### src/rtl/fft_pkg.sv
// rtl/fft_pkg.sv - shared constants, state encoding and bit-reverse helper for the 32-point FFT sequencer
package fft_pkg;

  localparam int N_POINTS = 32;
  localparam int LOG2N    = 5;
  localparam int ADDR_W   = 5;
  localparam int STAGE_W  = 3;          // wide enough to hold stage numbers 0..LOG2N-1
  localparam int BFLY_W   = LOG2N - 1;  // butterfly index and twiddle exponent width

  typedef enum logic [1:0] {
    LOAD  = 2'd0,
    RUN   = 2'd1,
    DRAIN = 2'd2
  } state_e;

  // Mirror the address bits so natural-order input lands in bit-reversed memory order
  function automatic logic [ADDR_W-1:0] bitrev(input logic [ADDR_W-1:0] v);
    logic [ADDR_W-1:0] r;
    for (int i = 0; i < ADDR_W; i++) begin
      r[i] = v[ADDR_W-1-i];
    end
    return r;
  endfunction

endpackage

### src/rtl/fft_bfly_addr_gen.sv
// rtl/fft_bfly_addr_gen.sv - maps (stage, butterfly index) to operand addresses and twiddle exponent
module fft_bfly_addr_gen
  import fft_pkg::*;
(
  input  logic [STAGE_W-1:0] stage_i,
  input  logic [BFLY_W-1:0]  bfly_i,
  output logic [ADDR_W-1:0]  addr_a_o,
  output logic [ADDR_W-1:0]  addr_b_o,
  output logic [BFLY_W-1:0]  tw_o
);

  logic [ADDR_W-1:0] j_ext;
  logic [ADDR_W-1:0] mask;
  logic [ADDR_W-1:0] a;

  // Insert a zero at bit position s of j to get the top operand; the bottom one sits 2^s above it
  always_comb begin
    j_ext    = ADDR_W'(bfly_i);
    mask     = (ADDR_W'(1) << stage_i) - ADDR_W'(1);
    a        = ((j_ext >> stage_i) << (stage_i + STAGE_W'(1))) | (j_ext & mask);
    addr_a_o = a;
    addr_b_o = a + (ADDR_W'(1) << stage_i);
    tw_o     = BFLY_W'((j_ext & mask) << (STAGE_W'(BFLY_W) - stage_i));
  end

endmodule

### src/rtl/fft_frame_sequencer.sv
// rtl/fft_frame_sequencer.sv - LOAD/RUN/DRAIN frame scheduler for the 32-point radix-2 DIT FFT datapath
module fft_frame_sequencer
  import fft_pkg::*;
(
  input  logic              CLK,
  input  logic              RST,
  input  logic              EN,
  input  logic              in_valid,
  output logic              in_ready,
  output logic              wr_en,
  output logic [ADDR_W-1:0] wr_addr,
  output logic [LOG2N-1:0]  E,
  output logic [BFLY_W-1:0] S,
  output logic [ADDR_W-1:0] bf_addr_a,
  output logic [ADDR_W-1:0] bf_addr_b,
  output logic [BFLY_W-1:0] tw_idx,
  output logic              out_valid,
  input  logic              out_ready,
  output logic [ADDR_W-1:0] rd_addr,
  output logic              out_last,
  output logic              busy,
  output logic              done
);

  localparam logic [ADDR_W-1:0]  CNT_LAST   = ADDR_W'(N_POINTS - 1);
  localparam logic [STAGE_W-1:0] STAGE_LAST = STAGE_W'(LOG2N - 1);
  localparam logic [BFLY_W-1:0]  BFLY_LAST  = '1;

  state_e             state_q, state_d;
  logic [ADDR_W-1:0]  cnt_q, cnt_d;
  logic [STAGE_W-1:0] stage_q, stage_d;
  logic [BFLY_W-1:0]  bfly_q, bfly_d;
  logic [LOG2N-1:0]   e_q;
  logic [ADDR_W-1:0]  wr_addr_q;
  logic [ADDR_W-1:0]  bf_a_q, bf_b_q;
  logic [BFLY_W-1:0]  tw_q;
  logic               out_last_q, busy_q, done_q;
  logic [ADDR_W-1:0]  gen_a, gen_b;
  logic [BFLY_W-1:0]  gen_tw;
  logic               in_hs, out_hs;

  // Addresses are generated from the next (stage, j) so the registered copies line up with E and S
  fft_bfly_addr_gen u_addr_gen (
    .stage_i  (stage_d),
    .bfly_i   (bfly_d),
    .addr_a_o (gen_a),
    .addr_b_o (gen_b),
    .tw_o     (gen_tw)
  );

  // Handshake qualifiers drop together with EN so a frozen block never accepts or offers data
  assign in_ready  = (state_q == LOAD) & EN;
  assign out_valid = (state_q == DRAIN) & EN;
  assign wr_en     = in_valid & in_ready;
  assign in_hs     = wr_en;
  assign out_hs    = out_valid & out_ready;

  assign wr_addr   = wr_addr_q;
  assign E         = EN ? e_q : '0;
  assign S         = bfly_q;
  assign bf_addr_a = bf_a_q;
  assign bf_addr_b = bf_b_q;
  assign tw_idx    = tw_q;
  assign rd_addr   = cnt_q;
  assign out_last  = out_last_q;
  assign busy      = busy_q;
  assign done      = done_q;

  // Next-state for the frame FSM, the shared sample counter and the {stage, j} butterfly counter
  always_comb begin
    state_d = state_q;
    cnt_d   = cnt_q;
    stage_d = stage_q;
    bfly_d  = bfly_q;
    case (state_q)
      LOAD: begin
        if (in_hs) begin
          if (cnt_q == CNT_LAST) begin
            state_d = RUN;
            cnt_d   = '0;
            stage_d = '0;
            bfly_d  = '0;
          end else begin
            cnt_d = cnt_q + ADDR_W'(1);
          end
        end
      end
      RUN: begin
        if (EN) begin
          if (bfly_q == BFLY_LAST) begin
            bfly_d = '0;
            if (stage_q == STAGE_LAST) begin
              state_d = DRAIN;
              stage_d = '0;
            end else begin
              stage_d = stage_q + STAGE_W'(1);
            end
          end else begin
            bfly_d = bfly_q + BFLY_W'(1);
          end
        end
      end
      DRAIN: begin
        if (out_hs) begin
          if (cnt_q == CNT_LAST) begin
            state_d = LOAD;
            cnt_d   = '0;
          end else begin
            cnt_d = cnt_q + ADDR_W'(1);
          end
        end
      end
      default: begin
        state_d = LOAD;
        cnt_d   = '0;
        stage_d = '0;
        bfly_d  = '0;
      end
    endcase
  end

  // State, counters and every registered output; with EN low the next-state equals the current one
  always_ff @(posedge CLK) begin
    if (RST) begin
      state_q    <= LOAD;
      cnt_q      <= '0;
      stage_q    <= '0;
      bfly_q     <= '0;
      e_q        <= '0;
      wr_addr_q  <= '0;
      bf_a_q     <= '0;
      bf_b_q     <= ADDR_W'(1);
      tw_q       <= '0;
      out_last_q <= 1'b0;
      busy_q     <= 1'b0;
      done_q     <= 1'b0;
    end else begin
      state_q    <= state_d;
      cnt_q      <= cnt_d;
      stage_q    <= stage_d;
      bfly_q     <= bfly_d;
      e_q        <= (state_d == RUN) ? (LOG2N'(1) << stage_d) : '0;
      wr_addr_q  <= bitrev(cnt_d);
      bf_a_q     <= gen_a;
      bf_b_q     <= gen_b;
      tw_q       <= gen_tw;
      out_last_q <= (state_d == DRAIN) && (cnt_d == CNT_LAST);
      busy_q     <= (state_d != LOAD) || (cnt_d != '0);
      done_q     <= out_hs && (cnt_q == CNT_LAST);
    end
  end

endmodule

### config.mk
export PLATFORM = asap7
export DESIGN_NAME = fft_frame_sequencer
export DESIGN_NICKNAME = d
export VERILOG_FILES = /design/src/rtl/fft_pkg.sv /design/src/rtl/fft_bfly_addr_gen.sv /design/src/rtl/fft_frame_sequencer.sv
export SDC_FILE = /design/constraint.sdc
export NUM_CORES = 1
export LEC_CHECK = 0
export BUFFER_PORTS_ARGS = -buffer_cell BUFx4_ASAP7_75t_R
export CAP_MARGIN = 20
export CORE_ASPECT_RATIO = 0.75
export CORE_UTILIZATION = 35
export CORNER = TC
export CTS_BUF_LIST = BUFx16f_ASAP7_75t_R
export DETAILED_ROUTE_END_ITERATION = 10
export PLACE_DENSITY_LB_ADDON = 0.08
export SYNTH_ARGS = -nofsm -noshare
export SYNTH_HDL_FRONTEND = slang
export SYNTH_HIERARCHICAL = 1
export SYNTH_MINIMUM_KEEP_SIZE = 0
export SYNTH_SLANG_ARGS = --single-unit
### constraint.sdc
# times in ps, capacitances in fF
create_clock -name CLK -period 900 [get_ports CLK]
set_clock_uncertainty 5 [all_clocks]
set_input_delay 0 -clock CLK [delete_from_list [all_inputs] [get_ports CLK]]
set_output_delay 0 -clock CLK [all_outputs]
set_load 1 [all_outputs]
### asap7_excerpts/config.mk
# From asap7/config.mk (excerpt)
# A value set with ?= is a default, which the design's own settings replace.
export DONT_USE_CELLS          = *x1p*_ASAP7* *xp*_ASAP7*
export DONT_USE_CELLS          += SDF* ICG*
export MIN_ROUTING_LAYER       ?= M2
export MIN_CLK_ROUTING_LAYER   ?= M4
export MAX_ROUTING_LAYER       ?= M7
### asap7_excerpts/tech.lef
# From asap7/lef/asap7_tech_1x_201209.lef (excerpt)
LAYER M1
  TYPE ROUTING ;
  DIRECTION VERTICAL ;
  PITCH 0.036 ;
  WIDTH 0.018 ;
END M1
LAYER M2
  TYPE ROUTING ;
  DIRECTION HORIZONTAL ;
  WIDTH 0.018 ;
  PITCH 0.045 0.036 ;
END M2
LAYER M3
  TYPE ROUTING ;
  DIRECTION VERTICAL ;
  PITCH 0.036 ;
  WIDTH 0.018 ;
END M3
LAYER M4
  TYPE ROUTING ;
  DIRECTION HORIZONTAL ;
  PITCH 0.048 ;
  WIDTH 0.024 ;
END M4
LAYER M5
  TYPE ROUTING ;
  DIRECTION VERTICAL ;
  PITCH 0.048 ;
  WIDTH 0.024 ;
END M5
LAYER M6
  TYPE ROUTING ;
  DIRECTION HORIZONTAL ;
  PITCH 0.064 ;
  WIDTH 0.032 ;
END M6
LAYER M7
  TYPE ROUTING ;
  DIRECTION VERTICAL ;
  PITCH 0.064 ;
  WIDTH 0.032 ;
  TYPE ROUTING ;
  DIRECTION VERTICAL ;
END M7
# From asap7/lef/asap7sc7p5t_28_R_1x_220121a.lef (excerpt)
SITE asap7sc7p5t
  CLASS CORE ;
  SIZE 0.054 BY 0.270 ;
END asap7sc7p5t
### asap7_excerpts/setRC.tcl
# From asap7/setRC.tcl (excerpt)
# kohm/um and fF/um, for estimates until the routed wires are extracted.
set_layer_rc -layer M2 -resistance 4.62311E-02 -capacitance 1.84542E-01
set_layer_rc -layer M3 -resistance 3.63251E-02 -capacitance 1.53955E-01
set_layer_rc -layer M4 -resistance 2.03083E-02 -capacitance 1.89434E-01
set_layer_rc -layer M5 -resistance 1.93005E-02 -capacitance 1.71593E-01
set_layer_rc -layer M6 -resistance 1.18619E-02 -capacitance 1.76146E-01
set_layer_rc -layer M7 -resistance 1.25311E-02 -capacitance 1.47030E-01
set_wire_rc -signal -resistance 3.23151E-02 -capacitance 1.73323E-01
set_wire_rc -clock -resistance 5.13971E-02 -capacitance 1.44549E-01
### asap7_excerpts/cells.lib
/* Parts of the Liberty data used for synthesis and timing (excerpt, values as in the source). It
   holds, for a selection of cell families, the type with the most total area after synthesis (run
   1). It also covers part of the worst setup path after synthesis (run 1). Delay tables are given
   for some arcs of that path. Units and nominal conditions, the same in each file, are given once.
   Other cells, attributes and tables are omitted. */
/* asap7/lib/NLDM/asap7sc7p5t_AO_RVT_TT_nldm_211120.lib.gz */
library (asap7sc7p5t_AO_RVT_TT_nldm_211120) {
  delay_model : table_lookup;
  capacitive_load_unit (1,ff);
  leakage_power_unit : "1pW";
  time_unit : "1ps";
  voltage_unit : "1V";
  nom_temperature : 25;
  nom_voltage : 0.7;
  operating_conditions (PVT_0P7V_25C) {
    process : 1;
    temperature : 25;
    voltage : 0.7;
  }
  cell (AO21x1_ASAP7_75t_R) {
    area : 0.08748;
    leakage_power () {
      value : 121.333;
    }
    pin (Y) {
      direction : output;
      function : "(A1 * A2) + (B)";
      max_capacitance : 46.08;
    }
    pin (A1) {
      direction : input;
      capacitance : 0.556025;
    }
    pin (A2) {
      direction : input;
      capacitance : 0.57002;
    }
    pin (B) {
      direction : input;
      capacitance : 0.570737;
    }
  }
}
/* asap7/lib/NLDM/asap7sc7p5t_INVBUF_RVT_TT_nldm_220122.lib.gz */
library (asap7sc7p5t_INVBUF_RVT_TT_nldm_211120) {
  lu_table_template (delay_template_7x7_x1) {
    variable_1 : input_net_transition;
    variable_2 : total_output_net_capacitance;
  }
  cell (INVx1_ASAP7_75t_R) {
    area : 0.04374;
    leakage_power () {
      value : 51.1588;
    }
    pin (Y) {
      direction : output;
      function : "!A";
      max_capacitance : 46.08;
    }
    pin (A) {
      direction : input;
      capacitance : 0.619928;
    }
  }
  cell (INVx5_ASAP7_75t_R) {
    area : 0.10206;
    pin (Y) {
      direction : output;
      function : "!A";
      max_capacitance : 184.32;
      timing () {
        related_pin : "A";
        timing_sense : negative_unate;
        timing_type : combinational;
        cell_rise (delay_template_7x7_x1) {
          index_1 ("5, 10, 20, 40, 80, 160, 320");
          index_2 ("2.88, 5.76, 11.52, 23.04, 46.08, 92.16, 184.32");
          values ( \
            "6.07699, 8.45419, 13.1242, 22.3235, 40.7127, 77.4912, 151.029", \
            "7.86283, 10.3003, 14.9342, 24.1647, 42.5164, 79.2894, 152.796", \
            "10.396, 13.6322, 18.6898, 27.8159, 46.337, 83.1016, 156.507", \
            "13.8627, 18.4145, 25.2708, 35.5422, 53.9914, 90.9095, 164.131", \
            "18.6264, 24.9926, 34.5325, 48.3537, 69.0768, 105.724, 178.865", \
            "25.1195, 33.8131, 47.0481, 66.3447, 94.802, 136.269, 209.942", \
            "34.117, 45.9041, 64.0148, 91.1463, 129.657, 187.087, 271.032" \
          );
        }
      }
    }
    pin (A) {
      direction : input;
      capacitance : 2.90749;
    }
  }
}
/* asap7/lib/NLDM/asap7sc7p5t_SEQ_RVT_TT_nldm_220123.lib */
library (asap7sc7p5t_SEQ_RVT_TT_nldm_220123) {
  cell (DFFHQNx1_ASAP7_75t_R) {
    area : 0.2916;
    leakage_power () {
      value : 229.737;
    }
    pin (QN) {
      direction : output;
      function : "IQN";
      max_capacitance : 46.08;
    }
    pin (CLK) {
      direction : input;
      capacitance : 0.474736;
    }
    pin (D) {
      direction : input;
      capacitance : 0.558822;
    }
    ff (IQN,IQNN) {
      clocked_on : "CLK";
      next_state : "!D";
    }
  }
}
/* asap7/lib/NLDM/asap7sc7p5t_SIMPLE_RVT_TT_nldm_211120.lib.gz */
library (asap7sc7p5t_SIMPLE_RVT_TT_nldm_211120) {
  lu_table_template (delay_template_7x7_x1) {
    variable_1 : input_net_transition;
    variable_2 : total_output_net_capacitance;
  }
  cell (AND2x2_ASAP7_75t_R) {
    area : 0.08748;
    leakage_power () {
      value : 149.786;
    }
    pin (Y) {
      direction : output;
      function : "(A * B)";
      max_capacitance : 92.16;
      timing () {
        related_pin : "B";
        timing_sense : positive_unate;
        timing_type : combinational;
        cell_rise (delay_template_7x7_x1) {
          index_1 ("5, 10, 20, 40, 80, 160, 320");
          index_2 ("1.44, 2.88, 5.76, 11.52, 23.04, 46.08, 92.16");
          values ( \
            "19.3874, 22.9997, 29.2926, 41.028, 63.9819, 109.645, 200.823", \
            "21.042, 24.6474, 30.9179, 42.684, 65.5665, 111.298, 202.421", \
            "24.0901, 27.6689, 33.958, 45.7099, 68.6626, 114.338, 205.529", \
            "29.1856, 32.8519, 39.2134, 50.9233, 73.883, 119.549, 210.757", \
            "35.9253, 39.6315, 46.0417, 57.8838, 80.9535, 126.654, 217.862", \
            "44.7857, 48.6958, 55.1477, 66.9493, 90.0904, 136.087, 227.247", \
            "55.5272, 59.9823, 66.7524, 78.5316, 101.355, 147.208, 238.648" \
          );
        }
      }
    }
    pin (A) {
      direction : input;
      capacitance : 0.483326;
    }
    pin (B) {
      direction : input;
      capacitance : 0.526322;
    }
  }
  cell (NOR2x1_ASAP7_75t_R) {
    area : 0.08748;
    leakage_power () {
      value : 82.0628;
    }
    pin (Y) {
      direction : output;
      function : "(!A * !B)";
      max_capacitance : 46.08;
    }
    pin (A) {
      direction : input;
      capacitance : 1.00136;
    }
    pin (B) {
      direction : input;
      capacitance : 1.01718;
    }
  }
}
# Yosys cells after proc, flatten, opt, wreduce, memory -nomap -nowiden
# Index checks and enable logic that the tools add are counted.
# classes
mux	24
n_addsub	7
n_shift	4
reduce_logical	7
n_bitwise	7
n_eq_ne	8
# ops
cell	count
$mux W5	4
$mux W4	4
$mux W3	5
$pmux W5 S3	1
$mux W2	7
$pmux W4 S3	1
$eq A5 B5 Y1 const B	2
$pmux W3 S3	1
$add A3 B1 Y3 const B	2
$pmux W2 S3	1
$add A5 B1 Y5 const B	1
$add A5 B5 Y5	1
$and A4 B5 Y5	1
$or A5 B5 Y5	1
$reduce_bool A5 Y1	1
$shl A1 B3 Y5 const A	1
$shl A5 B3 Y4	1
$shl A5 B3 Y5	1
$shr A4 B3 Y5	1
$sub A5 B2 Y5 const B	1
$add A4 B1 Y4 const B	1
$and A1 B1 Y1	4
$eq A2 B1 Y1 const B	2
$eq A2 B2 Y1 const B	2
other kinds (9)	10
# totals
inputBits	5
regBits	41
output_inout_bits	39

# Depth between registers and ports, before layout
# Gate-level depths: netlist (run 1).
# depth
depth_word	10
depth_mapped	11
mapped_depth_nobuf	9

# Hierarchy
# Netlist (run 1), hierarchy kept.
# modules_own_cells
module	cells_each	seq_area_each_um2	instances	area_each_um2
fft_frame_sequencer	216	10.498	1	26.011
fft_bfly_addr_gen	35	0.000	1	3.426

# Least setup slack after synthesis (run 1)
# Ideal clock, no wire load.
# synth_timing
kind	register -> register
start	reg cnt_q[1], in the netlist rd_addr[1]
end	reg tw_q[2], in the netlist tw_idx[2]
arrival_ps	330.6
setup_time_ps	17.2
synth_period_minus_slack_ps	352.8
path_stages_with_launch	11
t_required_ps	877.8
path_slack_ps	547.2
cell_sequence	DFFHQNx1 > OR5x1 > OA31x2 > AO21x1 > AO21x1 > BUFx6f > BUFx6f > INVx5 > AND3x4 > AO32x1 > AND2x2
# synth_via
elab_chain_cells	8
elab_cells_between_ends	12
# synth_rtl
element	line_no	rtl
start: declaration	fft_frame_sequencer.sv:30	logic [ADDR_W-1:0] cnt_q, cnt_d;
start signal: assignment	fft_frame_sequencer.sv:139	cnt_q <= cnt_d;
$eq A5 B5 Y1 (*)	fft_frame_sequencer.sv:78	if (cnt_q == CNT_LAST) begin
$mux W3 (*)	fft_frame_sequencer.sv:78	
$mux W3 (*)	fft_frame_sequencer.sv:77	if (in_hs) begin
$pmux W3 S3 (*)	fft_frame_sequencer.sv:75	case (state_q)
net stage_d[0]	fft_frame_sequencer.sv:31	logic [STAGE_W-1:0] stage_q, stage_d;
$shl A1 B3 Y5	fft_bfly_addr_gen.sv:19	mask = (ADDR_W'(1) << stage_i) - ADDR_W'(1);
$sub A5 B2 Y5	fft_bfly_addr_gen.sv:19	
$and A4 B5 Y5	fft_bfly_addr_gen.sv:23	tw_o = BFLY_W'((j_ext & mask) << (STAGE_W'(BFLY_W) - stage_i));
$shl A5 B3 Y4 (*)	fft_bfly_addr_gen.sv:23	
net gen_tw[2]	fft_frame_sequencer.sv:39	logic [BFLY_W-1:0] gen_tw;
end signal: assignment	fft_frame_sequencer.sv:146	tw_q <= gen_tw;
end: declaration	fft_frame_sequencer.sv:36	logic [BFLY_W-1:0] tw_q;
# Mark *: on every way through the listed nets, which the timed path passes. The rest lies on a longest branch.
# A chain may end at the register's enable or synchronous reset.

# Final worst setup path (run 1)
# layout_timing
start	reg state_q[1]
end	reg tw_q[2], in the netlist tw_idx[2]
# layout_via
elab_chain_cells	9
elab_cells_between_ends	14
# layout_rtl
element	line_no	rtl
start: declaration	fft_frame_sequencer.sv:29	state_e state_q, state_d;
start signal: assignment	fft_frame_sequencer.sv:138	state_q <= state_d;
$logic_not A2 Y1	fft_frame_sequencer.sv:52, fft_frame_sequencer.sv:75	
$and A1 B1 Y1	fft_frame_sequencer.sv:52	assign in_ready = (state_q == LOAD) & EN;
$and A1 B1 Y1	fft_frame_sequencer.sv:54	assign wr_en = in_valid & in_ready;
$mux W3	fft_frame_sequencer.sv:77	
$pmux W3 S3	fft_frame_sequencer.sv:75	
$shl A1 B3 Y5	fft_bfly_addr_gen.sv:19	
$sub A5 B2 Y5	fft_bfly_addr_gen.sv:19	
$and A4 B5 Y5	fft_bfly_addr_gen.sv:23	
$shl A5 B3 Y4 (*)	fft_bfly_addr_gen.sv:23	
net gen_tw[2]	fft_frame_sequencer.sv:39	
# Marked as above.

# The excerpt's cells in the synthesized netlist (run 1)
# synth_cells_by_type
cell_type	count	total_area_um2
DFFHQNx1	36	10.498
AND2x2	29	2.537
INVx1	42	1.837
AO21x1	20	1.750
NOR2x1	18	1.575
INVx5	1	0.102
other types (29)	105	11.139
all cells	251	29.437

# Worst setup path after synthesis (run 1), arc by arc
# Ideal clock, no wire load.
# synth_path_start
kind	register -> register
launch_clock_arrival_ps	0.0
# synth_path_arcs
cell_type	arc	edges	input_slew_ps	load_fF	cell_delay_ps
DFFHQNx1	CLK->QN	rise->fall	0.0	4.69	65.0
OR5x1	C->Y	fall->fall	46.4	2.10	59.0
OA31x2	A3->Y	fall->fall	26.4	4.03	35.3
AO21x1	B->Y	fall->fall	22.1	0.57	24.4
AO21x1	A2->Y	fall->fall	9.6	1.20	22.2
BUFx6f	A->Y	fall->fall	13.1	5.47	20.8
BUFx6f	A->Y	fall->fall	11.0	7.18	21.2
INVx5	A->Y	fall->rise	12.8	4.16	9.8
AND3x4	C->Y	rise->rise	11.1	2.44	28.8
AO32x1	B1->Y	rise->rise	14.1	0.53	24.6
AND2x2	B->Y	rise->rise	12.3	0.56	19.5
# synth_path_end
arrival_ps	330.6
t_required_ps	877.8
path_slack_ps	547.2

==> run metrics, run 1 <==
crit path capture type register; largest net degree at the start of global routing 23; peak supply drop approximately 0.0013 V; fin crit share between 40% and 50%; Placed Instance Area 34.0 sq um; area delta synth->final 22.7%; Reg-to-Reg Start state_q[1]; slew margin rel. 60.0%; Final ANT Viol Nets 0; vias in the first global route 1846; fin nets 290; startpoint types register; leakage dissipation between 40 and 50 nW; via count slightly above 2000; RePlAce Congestion roughly 0.54; Core Area just over 80 sq um; Clock Latency Late Sink roughly 40 ps; Final min period between 400 and 500 ps; most frequent cells in the layout INVx1, BUFx4, DFFHQNx1; H-tree Lvls 2; Finished Cell Area 36.1 sq um; M4 WL around 45 um; Synth warnings 33; # rows 29; Final Util ~44%; Yosys cell types 35; WHS Path Cells 3; status finished clean; total track usage 5.50%; Post-CTS Setup Bufs 0; diode count 0; post-synthesis sequential area ratio a little over a third; Place WS just under 500 ps; Synth top area share 35.7%; TritonCTS Sinks 36; MaxCap Viol Count 0; layout cell share with drive strength beyond 1 about 38%; I/O pin count 44; root buf cell BUFx16f; syn_nets 256; Routed WL between 500 and 600 um; Vias/cell 5.92; Data arrival, critical path ~440 ps; CTS tree built; first-pass GRT wire length around 890 um; Slew Limit Fails 0; top cells by area, synth DFFHQNx1, AND2x2, INVx1; Post-CTS Hold Fix Bufs 1; crit path kind reg2reg; CTS max path bufs 2; DR WL/cell ~1.6 um; Cell Area, Synth between 20 and 30 sq um; Mapped Cells 251; final hold vios 0; Initial Util 35.7%; placed insts 335; hold wc startpoint RST; first drt pass iteration count 3; fillers 448; setup_tns 0 ps; Die Y approximately 9.9 um; M2 WL ~270 um; 1st-iter DRT viols 22; Final WS setup between 400 and 500 ps; Max FO, Critical Path 13; number of gates resized after CTS 0; Async SR Flop Fraction 0%; Mean Syn Cell Area around 0.12 sq um; top_reg_cell synth DFFHQNx1; post-synth top area cell DFFHQNx1; Hold Path Class in2reg; Die Width 12.6 um; Req. time, crit path approximately 930 ps; unrepaired setup endpoints after global routing false; Worst Reg-to-Reg Cells 7; Synth Register Bits 36; CTS Buf Count 5; clock slew seen by the registers of the worst setup and hold paths slightly above 10 ps; Port Buffers 43; DR WL M3 approximately 210 um; Worst Setup SP state_q[1]; die area about 130 sq um; power per cell area 3390 nW/um^2; Max Clk Rate ~2400 MHz; gr ovfl total 0; worst slew pin tran around 130 ps; number of remaining DRC errors 0; post-detail-place hpwl between 400 and 500 um; Layout Cells excl Fill roughly 340; count of final setup violators 0
[flip-flops by register name, indices dropped and copies added (netlist names)]
signal     cells
bf_addr_a      5
bf_addr_b      5
e_q            5
S              4
rd_addr        4
tw_idx         4
stage_q        3
state_q        2
busy           1
done           1
out_last       1
wr_addr        1
[metal layers]
| layer | vias to the layer above | GRT usage (%) | share of wire [%] |
|---|---|---|---|
| M7 | - | 0 | 0 |
| M6 | 0 | 0 | 0 |
| M5 | 0 | 1.91 | 3.6 |
| M4 | 26 | 2.63 | 8.2 |
| M3 | 87 | 8.31 | 38 |
| M2 | 1037 | 14.3 | 50 |
| M1 | 885 | - | - |
[per-stage QoR]
step	power [mW]	hold WS (ps)
after floorplan	0.0552	12.3
after global placement	0.0571	33.0
after detailed placement	0.0570	32.1
after CTS	0.123	3.86
after global routing	0.125	7.09
final	0.122	4.43
[power breakdown]
group	total, mW	switching, mW	internal (mW)
Clock	0.0665	0.0202	0.0463
Combinational	0.00673	0.00360	0.00311
Sequential	0.0492	0.000632	0.0485
[cell type report]
cell class                      instances  area (sq um)  share of cell area [%]
Clock buffer                            6          1.92                    5.33
Clock inverter                          2         0.102                   0.282
Inverter                               45          2.07                    5.73
Multi-Input combinational cell        153          15.4                    42.6
Sequential cell                        36          10.5                    29.1
Tap cell                               58          1.69                    4.68
Timing Repair Buffer                   44          4.46                    12.3
[worst max-delay path, cell delays in order (launching register included)]
cell	delay [ps]
DFFHQNx1	89
INVx1	56
OA31x2	55
AO32x1	71
INVx1	38
AND3x4	40
AO32x1	30
AND2x2	20
[cells in the mapped netlist, types with 4 or more instances]
cell and number:
OA21x2 7, BUFx2 12, AND4x1 6, OR2x2 4, AND2x2 29, AO21x1 20
AO32x1 7, AND3x1 11, INVx1 42, NAND2x1 12, NOR2x1 18, DFFHQNx1 36
OR3x1 10
[cells by family after synthesis]
kind of cell	count (synthesis)	share of synthesized area (%)
buffers and inverters	62	12.1
flip-flops	36	35.7
XOR/XNOR	2	1.09
AND/OR/NAND/NOR	100	31.6
AO/OA/AOI/OAI	51	19.6
[worst paths after layout]
kind | to | slack [ps]
worst max register to register | tw_idx[2] | 487
worst min register to register | done | 71
worst min-delay path | stage_q[2] | 4
worst max-delay path | tw_idx[2] | 487
(Power assumes the default switching activity.)
==> inputs of run 2 (changes only) <==
==> constraint.sdc (replaced) <==
# times in ps, capacitances in fF
create_clock -name CLK -period 390 [get_ports CLK]
set_clock_uncertainty 5 [all_clocks]
set_input_delay 0 -clock CLK [delete_from_list [all_inputs] [get_ports CLK]]
set_output_delay 0 -clock CLK [all_outputs]
set_load 1 [all_outputs]
==> run metrics, run 2 (synthesis gave the netlist of run 1 again) <==
status finished clean; final hold vios 0; unrepaired setup endpoints after global routing false; Final ANT Viol Nets 0; Net Switching around 0.056 mW; fin crit share 92.0%; peak supply drop between 0.003 and 0.004 V; leakage dissipation 42.6 nW; Die Width about 13 um; CTS tree built; total track usage between 5 and 6%; largest net degree at the start of global routing 23; Hold Path Class in2reg; TritonCTS Sinks 36; Core Area between 80 and 90 sq um; Clock Latency Late Sink ~40 ps; Max Clk Rate 2790 MHz; Req. time, crit path 412 ps; Initial Util 35.7%; area delta synth->final 26.3%; 1st-iter DRT viols between 40 and 50; DR WL/cell around 1.6 um; I/O pin count 44; CTS max path bufs 2; number of remaining DRC errors 0; first-pass GRT wire length ~930 um; Vias/cell between 5 and 6; count of final setup violators 0; CTS Buf Count 5; crit-path leading delay family simple AND/OR/NAND/NOR gates; Power Internal 0.227 mW; via count approximately 2100; diode count 0; first drt pass iteration count 2; # rows 29; gr ovfl total 0; Placed Instance Area between 30 and 40 sq um; post-detail-place hpwl between 400 and 500 um; Finished Cell Area between 30 and 40 sq um; Post-CTS Setup Bufs 0; startpoint types register; Slew Limit Fails 0; vias in the first global route 2000; H-tree Lvls 2; most frequent cells in the layout INVx1, BUFx4, DFFHQNx1; root buf cell BUFx16f; worst path bufs/invs 2; RePlAce Congestion ~0.56; Max FO, Critical Path 9; slew margin rel. roughly 61%; CP Cell Sequence INVx1 > AND5x1 > XNOR2x2 > AO32x1 > INVx1 > AND3x4 > AO32x1 > AND2x2; MaxCap Viol Count 0; Die Y just under 10 um; crit path kind reg2reg; Flop pwr share about two fifths; crit path capture type register; fillers between 400 and 500; clock slew seen by the registers of the worst setup and hold paths 11 ps; Final min period about 360 ps; setup_tns 0 ps; Data arrival, critical path between 300 and 400 ps; number of gates resized after CTS 0; fin nets a little over 300; Slowest Stage Delay on Critical Path slightly below 60 ps; Logic pwr share under 10%; power per cell area around 7600 nW/um^2; Clock Power Share a little over half; worst slew pin tran roughly 130 ps; Port Buffers 43; Routed WL between 500 and 600 um; switching part of the total a little under 20%; highest-delay cell along the critical path DFFHQNx1; die area roughly 130 sq um; layout cell share with drive strength beyond 1 40.3%
## run 2: layer usage
metal  wire [um]  up-vias  GRT usage (%)
M7             0        -              0
M2           286     1046           14.9
M3           213       87           8.66
M5            17        0           1.64
M4            37       26           2.35
M6             0        0              0
M1             -      909              -
## run 2: area by class of cell
type	count	area (sq um)	area share [%]
well taps	58	1.69	4.55
clock buffers	6	1.92	5.18
clock inverters	2	0.102	0.275
repair buffers	56	5.51	14.8
multi-input cells	153	15.4	41.4
inverters	45	2.07	5.57
flip-flops and latches	36	10.5	28.2
## run 2: repair_timing
item / CTS / global route
setup endpoints to repair: 0 / 0
hold endpoints to repair: 7 / 0
hold buffers: 1 / 0
## run 2: power groups by stage
stage	Clock (mW)	Sequential (mW)	Combinational, mW
3_3_place_gp	0	0.115	0.0175
3_5_place_dp	0	0.115	0.0174
4_1_cts	0.154	0.113	0.0176
2_1_floorplan	0	0.115	0.0120
6_report	0.153	0.112	0.0173
5_1_grt	0.158	0.112	0.0183
## run 2: per-stage QoR
stage | total power [mW] | util, % | hold WS [ps] | setup WS (ps) | std cells
floorplan | 0.127 | - | 12.3 | 37.2 | 251
global placement | 0.132 | 42.5 | 29.8 | 32.2 | 347
detailed placement | 0.132 | 42.5 | 30.3 | 31.0 | 347
CTS | 0.284 | 45.1 | 2.67 | 36.3 | 356
global route | 0.288 | 45.1 | 3.83 | 22.2 | 356
finish | 0.283 | 45.1 | 2.75 | 31.1 | 356
## run 2: worst paths after layout
check,from,end,slack [ps],cells past startpoint
worst min register to register,wr_addr[0],done,71,2
worst min-delay path,RST,rd_addr[3],3,3
worst max-delay path,S[0],tw_idx[3],31,8
worst max register to register,S[0],tw_idx[3],31,8
## run 2: worst register-to-register path: stages (launching register included)
cell and delay, ps:
DFFHQNx1 60, INVx1 32, AND5x1 47, XNOR2x2 36
AO32x1 52, INVx1 34, AND3x4 36, AO32x1 25
AND2x2 20
==> inputs of run 3 (changes only) <==
--- a/config.mk
+++ b/config.mk
@@ -7,7 +7,7 @@
 export LEC_CHECK = 0
 export BUFFER_PORTS_ARGS = -buffer_cell BUFx4_ASAP7_75t_R
 export CAP_MARGIN = 20
-export CORE_ASPECT_RATIO = 0.75
+export CORE_ASPECT_RATIO = 0.9
 export CORE_UTILIZATION = 35
 export CORNER = TC
 export CTS_BUF_LIST = BUFx16f_ASAP7_75t_R
@@ -18,3 +18,4 @@
 export SYNTH_HIERARCHICAL = 1
 export SYNTH_MINIMUM_KEEP_SIZE = 0
 export SYNTH_SLANG_ARGS = --single-unit
+export TNS_END_PERCENT = 50
==> run metrics, run 3 (synthesis gave the netlist of run 1 again) <==
Slowest Stage Delay on Critical Path approximately 69 ps; Die Width about 12 um; fin nets 299; via count 2070; Max FO, Critical Path 7; Reg-to-Reg Start S[2]; final hold slack roughly 3.4 ps; peak supply drop approximately 0.0035 V; first drt pass iteration count 3; worst slew pin tran about 130 ps; Req. time, crit path 419 ps; M2 WL approximately 270 um; Final ANT Viol Nets 0; DR WL M3 233 um; diode count 0; TritonCTS Sinks 36; crit path capture type register; number of remaining DRC errors 0; CP Cell Sequence OR5x1 > OA21x2 > OA211x2 > INVx1 > INVx1 > AND2x2 > OR2x2 > AND2x2; Data arrival, critical path ~380 ps; H-tree Lvls 2; M4 WL between 50 and 60 um; Final min period around 350 ps; fin crit share 90.7%; post-detail-place hpwl ~450 um; Initial Util 36.6%; layout cell share with drive strength beyond 1 around two fifths; RePlAce Congestion approximately 0.54; Worst Setup SP S[2]; leakage dissipation between 40 and 50 nW; slew margin rel. around three fifths; placed insts approximately 350; fillers 424; final hold vios 0; crit path kind reg2reg; status finished clean; CTS max path bufs 2; I/O pin count 44; 1st-iter DRT viols slightly above 70; Slew Limit Fails 0; MaxCap Viol Count 0; DR WL/cell between 1.5 and 2 um; power per cell area around 7700 nW/um^2; setup_tns 0 ps; register-to-register setup slack 36 ps; Worst Reg-to-Reg Cells 8; CTS Buf Count 5; Max Clk Rate approximately 2800 MHz; clock slew seen by the registers of the worst setup and hold paths a little over 10 ps; total track usage under 10%; Final Util a little under half; hold wc startpoint RST; Core Area 80.5 sq um; count of final setup violators 0; highest-delay cell along the critical path OR5x1; Vias/cell approximately 5.8; first-pass GRT wire length around 930 um; Port Buffers 43; Die Y ~11 um; area delta synth->final 25.8%; r2r endpoint bf_addr_b[4]; startpoint types register; CTS tree built; root buf cell BUFx16f; largest net degree at the start of global routing 23; Hold Path Class in2reg; Clock Latency Late Sink between 30 and 40 ps; gr ovfl total 0; most frequent cells in the layout INVx1, BUFx4, DFFHQNx1; Layout Cells excl Fill 357; die area 125 sq um; vias in the first global route ~1900; number of gates resized after CTS 0; Worst Setup EP bf_addr_b[4]; Routed WL about 570 um; unrepaired setup endpoints after global routing false; # rows 31
==> run 3: changes by cell type in the layout (fill, tap and decap cells not counted), sizes merged <==
cell  before  now
BUF       62   59
==> run 3: worst min path at each step <==
stage / slack (ps) / depth (start not counted) / end
detailed placement: 29 / 2 / rd_addr[3]
global placement: 30 / 2 / rd_addr[3]
finish: 3 / 3 / rd_addr[3]
global route: 3 / 3 / stage_q[2]
CTS: 2 / 3 / rd_addr[3]
floorplan: 12 / 2 / E[0]
==> run 3: worst max-delay path, delay by kind of cell (launching register included) <==
family,cells,cell delay [ps]
simple gates,4,142
buf+inv,2,66
flops,1,64
compound gates,2,68
==> run 3: stage by stage <==
step / power, mW / instance area (sq um) / setup slack [ps]
final: 0.283 / 37.0 / 36.3
after global routing: 0.290 / 37.0 / 24.4
after CTS: 0.285 / 37.0 / 37.5
after detailed placement: 0.132 / 34.9 / 34.2
after global placement: 0.132 / 34.9 / 33.3
after floorplan: 0.127 / 29.4 / 37.2
==> run 3: timing repair <==
action / in CTS / in global routing
hold buffers: 1 / 0
endpoints found under the hold margin: 7 / 0
setup buffers: 0 / 0
==> run 3: routing by layer <==
| metal | track usage (%) | part of all wire (%) |
|---|---|---|
| M2 | 15.1 | 47 |
| M3 | 9.27 | 41 |
| M6 | 0 | 0 |
| M7 | 0 | 0 |
| M5 | 1.88 | 3.5 |
| M4 | 2.25 | 9.2 |
==> run 3: cell type report <==
type	count	area [sq um]	area share, %
timing repair buffer	53	5.25	14.2
inverter	45	2.07	5.59
sequential	36	10.5	28.3
tap	62	1.81	4.88
clock inverter	2	0.102	0.276
multi-input combinational	153	15.4	41.5
clock buffer	6	1.92	5.20
==> run 3: where the power goes <==
part | internal [mW] | switching, mW | total, mW
Sequential | 0.112 | 0.000366 | 0.112
Clock | 0.107 | 0.0467 | 0.154
Combinational | 0.00779 | 0.00949 | 0.0173
